## src/rtl/gather.sv

```systemverilog
// Width-gathering stage: packs N consecutive W-bit slave words into one N*W-bit beat.
// A second completed beat can wait in the accumulator while the output register is stalled.
module gather #(
    parameter int W = 8,
    parameter int N = 2
) (
    input  logic           clk,
    input  logic           rst,
    input  logic           s_stb,
    input  logic [W-1:0]   s_dat,
    output logic           s_rdy,
    output logic           m_stb,
    input  logic           m_rdy,
    output logic [N*W-1:0] m_dat
);

    localparam int IW = (N > 1) ? $clog2(N) : 1;

    logic [IW-1:0]  idx_q, idx_d;
    logic [N*W-1:0] acc_q, acc_d;
    logic           accFull_q, accFull_d;
    logic [N*W-1:0] out_q, out_d;
    logic           mStb_q, mStb_d;

    logic           accept;
    logic           drain;
    logic           outFree;
    logic           lastLane;
    logic [N*W-1:0] accNew;

    assign s_rdy    = !accFull_q;
    assign m_stb    = mStb_q;
    assign m_dat    = out_q;

    assign accept   = s_stb && !accFull_q;
    assign drain    = mStb_q && m_rdy;
    assign outFree  = !mStb_q || m_rdy;
    assign lastLane = (idx_q == IW'(N - 1));

    always_comb begin
        accNew = acc_q;
        for (int k = 0; k < N; k++) begin
            if (idx_q == IW'(k)) begin
                accNew[k*W +: W] = s_dat;
            end
        end
    end

    always_comb begin
        idx_d     = idx_q;
        acc_d     = acc_q;
        accFull_d = accFull_q;
        out_d     = out_q;
        mStb_d    = mStb_q;

        if (accept) begin
            acc_d = accNew;
            idx_d = lastLane ? '0 : idx_q + IW'(1);
        end

        // A parked beat has priority; s_rdy is low then, so no word competes with it.
        if (accFull_q && drain) begin
            out_d     = acc_q;
            mStb_d    = 1'b1;
            accFull_d = 1'b0;
        end else if (accept && lastLane && outFree) begin
            out_d  = accNew;
            mStb_d = 1'b1;
        end else if (accept && lastLane) begin
            accFull_d = 1'b1;
        end else if (drain) begin
            mStb_d = 1'b0;
        end
    end

    always_ff @(posedge clk or negedge rst) begin
        if (!rst) begin
            idx_q     <= '0;
            acc_q     <= '0;
            accFull_q <= 1'b0;
            out_q     <= '0;
            mStb_q    <= 1'b0;
        end else begin
            idx_q     <= idx_d;
            acc_q     <= acc_d;
            accFull_q <= accFull_d;
            out_q     <= out_d;
            mStb_q    <= mStb_d;
        end
    end

endmodule

```

## config.mk

```make
export PLATFORM = asap7
export DESIGN_NAME = gather
export DESIGN_NICKNAME = d
export VERILOG_FILES = /design/src/rtl/gather.sv
export SDC_FILE = /design/constraint.sdc
export NUM_CORES = 1
export LEC_CHECK = 0
export BUFFER_PORTS_ARGS = -buffer_cell BUFx2_ASAP7_75t_R
export CORE_MARGIN = 2.5
export CORE_UTILIZATION = 40
export CORNER = BC
export DETAILED_ROUTE_END_ITERATION = 6
export GPL_TIMING_DRIVEN = 0
export SLEW_MARGIN = 20
export SYNTH_ARGS = -nofsm -noshare
export SYNTH_HDL_FRONTEND = slang
export SYNTH_SLANG_ARGS = --single-unit
```

## constraint.sdc

```tcl
# times in ps, capacitances in fF
create_clock -name clk -period 210 [get_ports clk]
set_input_delay 42 -clock clk [delete_from_list [all_inputs] [get_ports clk]]
set_output_delay 42 -clock clk [all_outputs]
set_load 2 [all_outputs]
```

==> results of run 1 <==
## cells in the mapped netlist
cell type                number  area, um2
OA22x2_ASAP7_75t_R            1     0.1458
NAND2x2_ASAP7_75t_R           1     0.1458
OA21x2_ASAP7_75t_R           10      1.021
AOI21x1_ASAP7_75t_R           8     0.9331
INVx1_ASAP7_75t_R            27      1.181
NOR2x1_ASAP7_75t_R           19      1.662
AO222x2_ASAP7_75t_R           8      1.400
BUFx3_ASAP7_75t_R             1    0.08748
XOR2x2_ASAP7_75t_R            1     0.1604
OR2x2_ASAP7_75t_R             1    0.08748
BUFx2_ASAP7_75t_R             3     0.2187
TIEHIx1_ASAP7_75t_R           1    0.04374
DFFASRHQNx1_ASAP7_75t_R      35      13.27
BUFx6f_ASAP7_75t_R            2     0.2916
AND3x1_ASAP7_75t_R            2     0.1750
OR3x1_ASAP7_75t_R             1    0.08748
AO21x1_ASAP7_75t_R           17      1.487
## worst reg2reg max path, delay by kind of cell, from the launching register on
| kind | cells | stage delay [ps] |
|---|---|---|
| compound gates | 2 | 67 |
| simple gates | 2 | 54 |
| flops | 1 | 58 |
## layout by cell type, fill, tap and decap left out
| master | synthesis | final |
|---|---|---|
| AO21x1_ASAP7_75t_R | 17 | 17 |
| NOR2x1_ASAP7_75t_R | 19 | 19 |
| BUFx6f_ASAP7_75t_R | 2 | 2 |
| OA21x2_ASAP7_75t_R | 10 | 10 |
| OR3x1_ASAP7_75t_R | 1 | 1 |
| BUFx8_ASAP7_75t_R | 0 | 1 |
| XOR2x2_ASAP7_75t_R | 1 | 1 |
| BUFx12_ASAP7_75t_R | 0 | 1 |
| DFFASRHQNx1_ASAP7_75t_R | 35 | 35 |
| AOI21x1_ASAP7_75t_R | 8 | 8 |
| BUFx2_ASAP7_75t_R | 3 | 37 |
| OA22x2_ASAP7_75t_R | 1 | 1 |
| NAND2x2_ASAP7_75t_R | 1 | 1 |
| OR2x2_ASAP7_75t_R | 1 | 1 |
| TIEHIx1_ASAP7_75t_R | 1 | 35 |
| INVx1_ASAP7_75t_R | 27 | 27 |
| AND3x1_ASAP7_75t_R | 2 | 2 |
| BUFx3_ASAP7_75t_R | 1 | 1 |
| AO222x2_ASAP7_75t_R | 8 | 8 |
## metal layers
metal | global-route usage | vias to the layer above
M1 | - | 555
M2 | 0.06881 | 791
M3 | 0.06640 | 64
M4 | 0.02241 | 20
M5 | 0.01888 | 0
M6 | 0 | 0
M7 | 0 | -
## final cells by class
| cell class | count | area (um2) | share of cell area |
|---|---|---|---|
| Multi-Input combinational cell | 69 | 7.305 | 0.2582 |
| Tie cell | 35 | 1.531 | 0.05412 |
| Inverter | 27 | 1.181 | 0.04175 |
| Sequential cell | 35 | 13.27 | 0.4691 |
| Buffer | 6 | 0.5978 | 0.02113 |
| Clock buffer | 7 | 0.7727 | 0.02732 |
| Timing Repair Buffer | 29 | 2.114 | 0.07474 |
| Tap cell | 52 | 1.516 | 0.05361 |
## state kept, by name, indices dropped and copies added, names as in the netlist
| signal | count |
|---|---|
| m_stb | 1 |
| accFull_q | 1 |
| m_dat | 16 |
| acc_q | 16 |
| idx_q | 1 |
## through the flow
| stage | hold slack (ps) | util | cell area (um2) | instances | worst slack, ps |
|---|---|---|---|---|---|
| finish | 17.31 | 0.5446 | 28.29 | 260 | 27.55 |
| global route | 14.80 | 0.5446 | 28.29 | 260 | 21.48 |
| CTS | 16.87 | 0.5446 | 28.29 | 260 | 26.24 |
| detailed placement | 40.55 | 0.5298 | 27.51 | 253 | 30.21 |
| global placement | 40.56 | 0.5298 | 27.51 | 253 | 30.39 |
| floorplan | 25.10 | - | 23.88 | 172 | 37.53 |
## where the power goes
part / switching [mW] / leakage [nW] / total (mW) / internal [mW]
Sequential: 0.0879 / 4.06 / 0.519 / 0.431
Combinational: 0.264 / 6.77 / 0.543 / 0.280
Clock: 0.0795 / 0.598 / 0.165 / 0.0854
Total: 0.431 / 11.4 / 1.23 / 0.796
## worst max-delay path by stage
stage                    from        end  slack [ps]  depth (start not counted)
floorplan           accFull_q  m_dat[10]          38                          4
global placement    accFull_q  m_dat[10]          30                          4
detailed placement  accFull_q  m_dat[15]          30                          4
CTS                 accFull_q  m_dat[15]          26                          4
global route        accFull_q  m_dat[15]          21                          4
finish              accFull_q  m_dat[15]          28                          4
## cells by family after synthesis
group	count (synthesis)	share of synthesized area
AO/OA/AOI/OAI	44	0.2227
flip-flops	35	0.5924
buffers and inverters	33	0.07943
AND/OR/NAND/NOR	24	0.09635
XOR/XNOR	1	0.007161
other	1	0.001953
==> impl_metrics.tcl, run 1 <==
set metrics [dict create \
    clock_tree_from_tritoncts "done" \
    route.detailed.wl_per_inst_um 1.677 \
    detail_route.first_pass.iterations 3 \
    tritoncts.num_buffers 5 \
    clock_tree.root_cell "BUFx2_ASAP7_75t_R" \
    cts_post_setup_buffers_inserted 0 \
    leakage_nw 11.43 \
    postRouteWirelength_um 436 \
    port_buffers 29 \
    path_cells "NAND2x2, NOR2x1, OA21x2, AO222x2" \
    clock_tree.buffer_depth 2 \
    leftover_overflow_at_the_end_of_global_routing 0 \
    syn-instance-count 138 \
    fillerInstances 293 \
    clk_pin_slew_worst_paths_ps 22 \
    fp.dieArea_um2 155.8 \
    timing_hold_violations_final 0 \
    initial_utilization 0.4312 \
    required_ps 245 \
    synthDistinctLibCells 17 \
    r2r_start "accFull_q" \
    worstPathArrival_ps 217 \
    start_kind "flop" \
    slowest_stage "DFFASRHQNx1_ASAP7_75t_R" \
    dieHeight_um 12.48 \
    reg2reg_setup_slack_ps 28 \
    grt_pass1_wl_um 692 \
    globalRouteTotalUtil 0.03579 \
    post-route-period-util 0.8688 \
    pin_count_of_the_biggest_net_entering_global_routing 36 \
    min_path_cells 2 \
    max_freq_mhz 5481 \
    area.growth.synth_to_final_pct 26.30 \
    worst_path_bufs_invs 0 \
    drt-m2-wl_um 159 \
    holdCritStartpoint "s_dat[6]" \
    worst_skew_pair_latency_ps 37 \
    yosys_warnings 1 \
    critPathMaxStageDelay_ps 58 \
    topRoutingLayerUsed "M5" \
    hpwlAfterDp_um 340.8 \
    worst_hold_end "acc_q[6]" \
    std_cell_rows 26 \
    critical_path.endpoint_type "flop" \
    detailroute.wirelength.m4_um 53 \
    post_detailed_route_via_to_cell_ratio 5.500 \
    cts.sink_count 35 \
    fp.dieW_um 12.48 \
    layout-drive-gt1-share 0.3077 \
    synth_sequential_area_ratio 0.5924 \
    fin_nets 220 \
    cts-resized-gates 0 \
    path_max_fanout 10 \
    crit-reg2reg-capture "m_dat[15]" \
    synth_area_um2 22.40 \
    drtIter0Drc 36 \
    status "complete, no violations" \
    syn_avg_cell_area_um2 0.1623 \
    hold_path.class "in -> reg" \
    relSlewSlack 0.6455 \
    power-per-cell-area_nw_per_um2 43380 \
    timing.max_cap.violations 0 \
    period_minus_slack_ps 182.5 \
    vias 1430 \
    delay_heaviest_family_cp "compound AO/OA/AOI/OAI gates" \
    worst_ir_drop_vdd_uv 5983 \
    final.setup.tns_ps 0 \
    max_slew.worst_pin.slew_ps 113.4 \
    antenna_left 0 \
    p_total_mw 1.227 \
    setup_viol 0 \
    insertedDiodeCount 0 \
    r2r.worst_path.cells 4 \
    criticalPathCategory "reg -> reg" \
    drcViolationCount 0 \
    m3_wirelength_um 192 \
    vias_in_the_first_global_route 1407 \
    rsz_0062_raised_after_global_routing "no" \
    placeableCoreArea_um2 51.93 \
    slew_viol_final 0 \
    htree_levels 2 \
    ctsHoldBuffers 0 \
    place_congestion 0.5191 \
    postSynthRegisterBits 35 \
    io-pin-count 30 \
    skew_ps 3.198 \
]
No activity file was read; power rests on OpenSTA's default activity.
==> inputs of run 2 (changes only) <==
--- a/config.mk
+++ b/config.mk
@@ -6,9 +6,11 @@
 export NUM_CORES = 1
 export LEC_CHECK = 0
 export BUFFER_PORTS_ARGS = -buffer_cell BUFx2_ASAP7_75t_R
+export CORE_ASPECT_RATIO = 1.1
 export CORE_MARGIN = 2.5
 export CORE_UTILIZATION = 40
 export CORNER = BC
+export CTS_CLUSTER_SIZE = 12
 export DETAILED_ROUTE_END_ITERATION = 6
 export GPL_TIMING_DRIVEN = 0
 export SLEW_MARGIN = 20
==> run 2 against run 1 <==
Compared with the run above:
- power is 4.3% lower
- cell area is 0.77% lower
- die area hardly changed
- sequential cell count stayed put
- via count is 1.2% higher
- count of clock-buffer cells in the layout is 1 lower
- global-route usage hardly changed
- final cell count is 1.2% higher
- maximum frequency is 1.2% lower
- worst hold slack better by 1.3 ps
- core utilization is 2.0 points lower
- critical endpoint unchanged
==> impl_metrics.tcl, run 2 (synthesis results as in run 1) <==
set metrics [dict create \
    final_cell_mix "BUFx2_ASAP7_75t_R (38), DFFASRHQNx1_ASAP7_75t_R (35), TIEHIx1_ASAP7_75t_R (35), INVx1_ASAP7_75t_R (27), NOR2x1_ASAP7_75t_R (19)" \
    vias_in_the_first_global_route 1442 \
    worst_ir_drop_vdd_uv 5553 \
    cell_count_after_placement 257 \
    grt_pass1_wl_um 720 \
    worst_hold_end "acc_q[2]" \
    final.setup.tns_ps 0 \
    post-route-util 0.5248 \
    initial_utilization 0.4188 \
    hold_path.class "in -> reg" \
    vias 1447 \
    detail_route.first_pass.iterations 2 \
    drtIter0Drc 37 \
    leakage_nw 11.09 \
    final_cell_count_without_fillers 263 \
    antenna_left 0 \
    std_cell_rows 28 \
    clk_pin_slew_worst_paths_ps 21 \
    htree_levels 2 \
    cts.sink_count 35 \
    critPathMaxStageDelay_ps 59 \
    start_kind "flop" \
    area.growth.synth_to_final_pct 25.32 \
    timing.max_cap.violations 0 \
    status "complete, no violations" \
    path_cells "NAND2x2, NOR2x1, OA21x2, AO222x2" \
    critical_path.endpoint_type "flop" \
    power-per-cell-area_nw_per_um2 41820 \
    timing_hold_violations_final 0 \
    drcViolationCount 0 \
    route.detailed.wl_per_inst_um 1.646 \
    worst_skew_pair_latency_ps 36 \
    holdCritStartpoint "s_dat[2]" \
    tritoncts.num_buffers 5 \
    slowest_stage "DFFASRHQNx1_ASAP7_75t_R" \
    min_path_cells 2 \
    clock_tree_from_tritoncts "done" \
    hpwlAfterDp_um 330.2 \
    mostFrequentLayoutCell "BUFx2_ASAP7_75t_R" \
    setup_viol 0 \
    required_ps 243 \
    r2r_start "accFull_q" \
    post-route-period-util 0.8796 \
    ctsHoldBuffers 0 \
    max_freq_mhz 5414 \
    post_detailed_route_via_to_cell_ratio 5.502 \
    skew_ps 2.475 \
    globalRouteTotalUtil 0.03588 \
    worst_path_bufs_invs 0 \
    port_buffers 29 \
    fp.dieArea_um2 155.9 \
    cts-resized-gates 0 \
    clock_tree.buffer_depth 2 \
    path_max_fanout 10 \
    leftover_overflow_at_the_end_of_global_routing 0 \
    pin_count_of_the_biggest_net_entering_global_routing 36 \
    rsz_0062_raised_after_global_routing "no" \
    criticalPathCategory "reg -> reg" \
    layout-drive-gt1-share 0.3043 \
    fp.dieW_um 12.13 \
    postRouteWirelength_um 433 \
    slew_viol_final 0 \
    worstPathArrival_ps 218 \
    placeableCoreArea_um2 53.48 \
    reg2reg_setup_slack_ps 25 \
    r2r.worst_path.cells 4 \
    p_total_mw 1.174 \
    relSlewSlack 0.6243 \
    insertedDiodeCount 0 \
    period_minus_slack_ps 184.7 \
    io-pin-count 30 \
    max_slew.worst_pin.slew_ps 120.2 \
    clock_tree.root_cell "BUFx2_ASAP7_75t_R" \
    delay_heaviest_family_cp "compound AO/OA/AOI/OAI gates" \
    crit-reg2reg-capture "m_dat[15]" \
    cts_post_setup_buffers_inserted 0 \
    fin_nets 220 \
    place_congestion 0.4873 \
    dieHeight_um 12.85 \
]
run 2: cell types whose count changed in the layout (fill, tap and decap cells not counted), sizes merged:
cell / before / now
BUF: 42 / 41
run 2: worst max-delay path by stage:
stage                   start        end  slack (ps)  cells past startpoint
finish              accFull_q  m_dat[15]          25                      4
global route        accFull_q   m_dat[8]          20                      4
CTS                 accFull_q  m_dat[15]          26                      4
detailed placement  accFull_q   m_dat[8]          31                      4
global placement    accFull_q  m_dat[12]          30                      4
floorplan           accFull_q  m_dat[10]          38                      4
run 2: cell type report:
| class | instances | area [um2] |
|---|---|---|
| fillers | 286 | 25.41 |
| flip-flops and latches | 35 | 13.27 |
| multi-input cells | 69 | 7.305 |
| repair buffers | 29 | 2.114 |
| well taps | 56 | 1.633 |
| tie cells | 35 | 1.531 |
| inverters | 27 | 1.181 |
| plain buffers | 6 | 0.5978 |
| clock buffers | 6 | 0.4374 |
run 2: layer usage:
metal | wire [um] | track usage | part of all wire | vias to the layer above
M7 | 0 | 0 | 0 | -
M6 | 0 | 0 | 0 | 0
M5 | 32 | 0.02314 | 0.074 | 0
M4 | 52 | 0.02150 | 0.12 | 26
M3 | 186 | 0.06346 | 0.43 | 71
M2 | 162 | 0.06996 | 0.37 | 796
M1 | - | - | - | 554
run 2: through the flow:
step / setup slack [ps] / hold WS [ps] / area, um2
finish: 25.29 / 18.57 / 28.07
global route: 20.40 / 15.93 / 28.07
CTS: 26.07 / 17.75 / 28.07
detailed placement: 30.55 / 40.56 / 27.63
global placement: 30.39 / 40.61 / 27.63
floorplan: 37.53 / 25.10 / 23.88
run 2: where the power goes:
| part | internal [mW] | switching [mW] |
|---|---|---|
| clock | 0.0383 | 0.0752 |
| sequential | 0.431 | 0.0889 |
| combinational | 0.279 | 0.261 |
| total | 0.749 | 0.425 |
==> inputs of run 3 (changes only) <==
--- a/config.mk
+++ b/config.mk
@@ -5,6 +5,7 @@
 export SDC_FILE = /design/constraint.sdc
 export NUM_CORES = 1
 export LEC_CHECK = 0
+export ABC_AREA = 1
 export BUFFER_PORTS_ARGS = -buffer_cell BUFx2_ASAP7_75t_R
 export CORE_ASPECT_RATIO = 1.1
 export CORE_MARGIN = 2.5
@@ -13,7 +14,6 @@
 export CTS_CLUSTER_SIZE = 12
 export DETAILED_ROUTE_END_ITERATION = 6
 export GPL_TIMING_DRIVEN = 0
-export SLEW_MARGIN = 20
 export SYNTH_ARGS = -nofsm -noshare
 export SYNTH_HDL_FRONTEND = slang
 export SYNTH_SLANG_ARGS = --single-unit
==> run 3 against run 2 <==
Compared with the run above:
- critical path depth is 2 higher
- register-to-register slack improved by 8 ps
- sequential share of layout area fell by 6.7 points
- area after synthesis grew 18%
- count of clock-buffer cells in the layout increased by 1
- first-iteration DRC count decreased by 46%
- routed wire length increased by 10%
- maximum frequency rose by 4.6%
- global-route usage is essentially flat
- sequential cell count unchanged
- worst setup slack gained 8.1 ps
==> impl_metrics.tcl, run 3 <==
set metrics [dict create \
    post-route-period-util 0.8408 \
    hpwlAfterDp_um 370.7 \
    slew_viol_final 0 \
    final_cell_count_without_fillers 326 \
    post_detailed_route_via_to_cell_ratio 5.037 \
    insertedDiodeCount 0 \
    fp.dieW_um 12.77 \
    combPwrFrac 0.477 \
    synth_commonest_cells "INVx1_ASAP7_75t_R (45), NOR2x1_ASAP7_75t_R (36), DFFASRHQNx1_ASAP7_75t_R (35)" \
    critical-path-top-cell-by-count "NAND2x1_ASAP7_75t_R" \
    layout-drive-gt1-share 0.2180 \
    skew_ps 3.158 \
    drcViolationCount 0 \
    syn-instance-count 195 \
    seqPwrFrac 0.385 \
    post-synth-top-count-cell "INVx1_ASAP7_75t_R" \
    timing_hold_violations_final 0 \
    p_int_uw 763.8 \
    antenna_left 0 \
    dieHeight_um 13.54 \
    worst_path_bufs_invs 1 \
    netSwitchingFraction 0.4008 \
    rsz_0062_raised_after_global_routing "no" \
    clock_tree.buffer_depth 2 \
    detail_route.first_pass.iterations 2 \
    syn_avg_cell_area_um2 0.1361 \
    fin_nets 277 \
    vias_in_the_first_global_route 1600 \
    final.setup.tns_ps 0 \
    clkPwrFrac 0.139 \
    htree_levels 2 \
    required_ps 236 \
    route.detailed.wl_per_inst_um 1.463 \
    port_buffers 29 \
    ctsHoldBuffers 0 \
    yosys_warnings 1 \
    slowest_stage "DFFASRHQNx1_ASAP7_75t_R" \
    timing.max_cap.violations 0 \
    postSynthRegisterBits 35 \
    relSlewSlack 0.6312 \
    tritoncts.num_buffers 5 \
    cts_post_setup_buffers_inserted 0 \
    delay_heaviest_family_cp "simple AND/OR/NAND/NOR gates" \
    worst_ir_drop_vdd_uv 6245 \
    start_kind "flop" \
    power-per-cell-area_nw_per_um2 38940 \
    clock_tree_from_tritoncts "done" \
    path_cells "BUFx6f, NAND2x2, NOR2x1, AOI21x1, NAND2x1, NAND2x1" \
    synth_sequential_area_ratio 0.5000 \
    leftover_overflow_at_the_end_of_global_routing 0 \
    synthDistinctLibCells 20 \
    vias 1642 \
    top_area_cells_in_the_synthesized_netlist "DFFASRHQNx1_ASAP7_75t_R (50%), NOR2x1_ASAP7_75t_R (12%), NAND2x1_ASAP7_75t_R (8.2%)" \
    cts.sink_count 35 \
    hold_path.class "in -> reg" \
    fp.dieArea_um2 172.9 \
    worstPathArrival_ps 203 \
    pin_count_of_the_biggest_net_entering_global_routing 36 \
    synth_area_um2 26.54 \
    leakage_nw 14.63 \
    clock_tree.root_cell "BUFx2_ASAP7_75t_R" \
    synth_async_sr_flop_share 1.000 \
    critPathMaxStageDelay_ps 48 \
    detailroute.wirelength.m4_um 44 \
    drt-m2-wl_um 175 \
    area.growth.synth_to_final_pct 23.35 \
    std_cell_rows 30 \
    cell_count_after_placement 318 \
    cts-resized-gates 0 \
    clk_pin_slew_worst_paths_ps 25 \
    max_slew.worst_pin.slew_ps 118.0 \
    status "complete, no violations" \
    setup_viol 0 \
    globalRouteTotalUtil 0.03592 \
    mostFrequentLayoutCell "INVx1_ASAP7_75t_R" \
    synth_largest_type_area_fraction 0.5000 \
    m3_wirelength_um 230 \
    io-pin-count 30 \
    postRouteWirelength_um 477 \
    drtIter0Drc 20 \
    p_sw_uw 510.9 \
    initial_utilization 0.4243 \
    path_max_fanout 8 \
    worst_skew_pair_latency_ps 39 \
    criticalPathCategory "reg -> reg" \
    max_freq_mhz 5664 \
    critical_path.endpoint_type "flop" \
    final_cell_mix "INVx1_ASAP7_75t_R (45), NOR2x1_ASAP7_75t_R (36), DFFASRHQNx1_ASAP7_75t_R (35), TIEHIx1_ASAP7_75t_R (35), BUFx2_ASAP7_75t_R (34)" \
    placeableCoreArea_um2 62.55 \
    synthFlopType "DFFASRHQNx1_ASAP7_75t_R" \
    grt_pass1_wl_um 786 \
    dominant_cell_type_by_area_after_synthesis "DFFASRHQNx1_ASAP7_75t_R" \
    period_minus_slack_ps 176.6 \
    place_congestion 0.5222 \
]
==> run 3: cell count changes after synthesis, moves of 2 or more <==
cell                 previous run  this run
NOR2x1_ASAP7_75t_R             19        36
BUFx2_ASAP7_75t_R               3         0
OA21x2_ASAP7_75t_R             10         7
AO21x1_ASAP7_75t_R             17        12
INVx2_ASAP7_75t_R               0         2
AO222x2_ASAP7_75t_R             8         0
AND3x1_ASAP7_75t_R              2         0
NAND2x1_ASAP7_75t_R             0        25
INVx1_ASAP7_75t_R              27        45
AOI21x1_ASAP7_75t_R             8        17
AND2x2_ASAP7_75t_R              0         2
==> run 3: path summary, 6_finish.rpt <==
kind	startpoint	endpoint	slack (ps)	depth (start not counted)
max	accFull_q	m_dat[15]	33	6
min	s_dat[2]	acc_q[2]	16	2
max reg2reg	accFull_q	m_dat[15]	33	6
min reg2reg	m_dat[7]	m_dat[7]	48	3
max in group asynchronous	rst	m_dat[7]	164	1
min in group asynchronous	rst	m_dat[15]	17	1
==> run 3: kinds of logic (layout without fill, tap and decap cells) <==
| kind of cell | count (synthesis) | after routing | synth area share |
|---|---|---|---|
| other cells | 1 | 35 | 0.001648 |
| simple gates | 68 | 68 | 0.2412 |
| flops | 35 | 35 | 0.5000 |
| buf+inv | 52 | 89 | 0.1005 |
| compound gates | 38 | 38 | 0.1505 |
| xor+xnor | 1 | 1 | 0.006044 |
==> run 3: area by class of cell <==
class	count	area, um2
repair buffers	29	2.114
multi-input cells	107	10.56
clock buffers	7	0.7727
flip-flops and latches	35	13.27
plain buffers	5	0.5832
inverters	47	2.085
clock inverters	1	0.07290
tie cells	35	1.531
fillers	391	29.82
well taps	60	1.750
==> run 3: layer usage <==
layer	GRT usage	vias to the layer above	part of all wire
M5	0.01507	0	0.055
M3	0.06915	52	0.48
M7	0	-	0
M1	-	676	-
M6	0	0	0
M2	0.07069	889	0.37
M4	0.02132	25	0.092
==> run 3: through the flow <==
step                      hold WS (ps)  total power [mW]  instance area (um2)  setup slack [ps]    util
after floorplan                  25.10            0.9883                28.02             45.11       -
after CTS                        15.29             1.290                32.73             32.95  0.5233
final                            16.06             1.275                32.73             33.44  0.5233
after global routing             13.49             1.335                32.73             25.49  0.5233
after global placement           47.54             1.112                31.89             38.49  0.5098
after detailed placement         47.63             1.117                31.89             37.31  0.5098
==> run 3: power groups by stage <==
stage / clock [mW] / combinational [mW] / sequential, mW
after detailed placement: 0 / 0.617 / 0.500
after CTS: 0.179 / 0.619 / 0.491
after global placement: 0 / 0.614 / 0.498
final: 0.177 / 0.608 / 0.491
after global routing: 0.188 / 0.647 / 0.499
after floorplan: 0 / 0.493 / 0.495
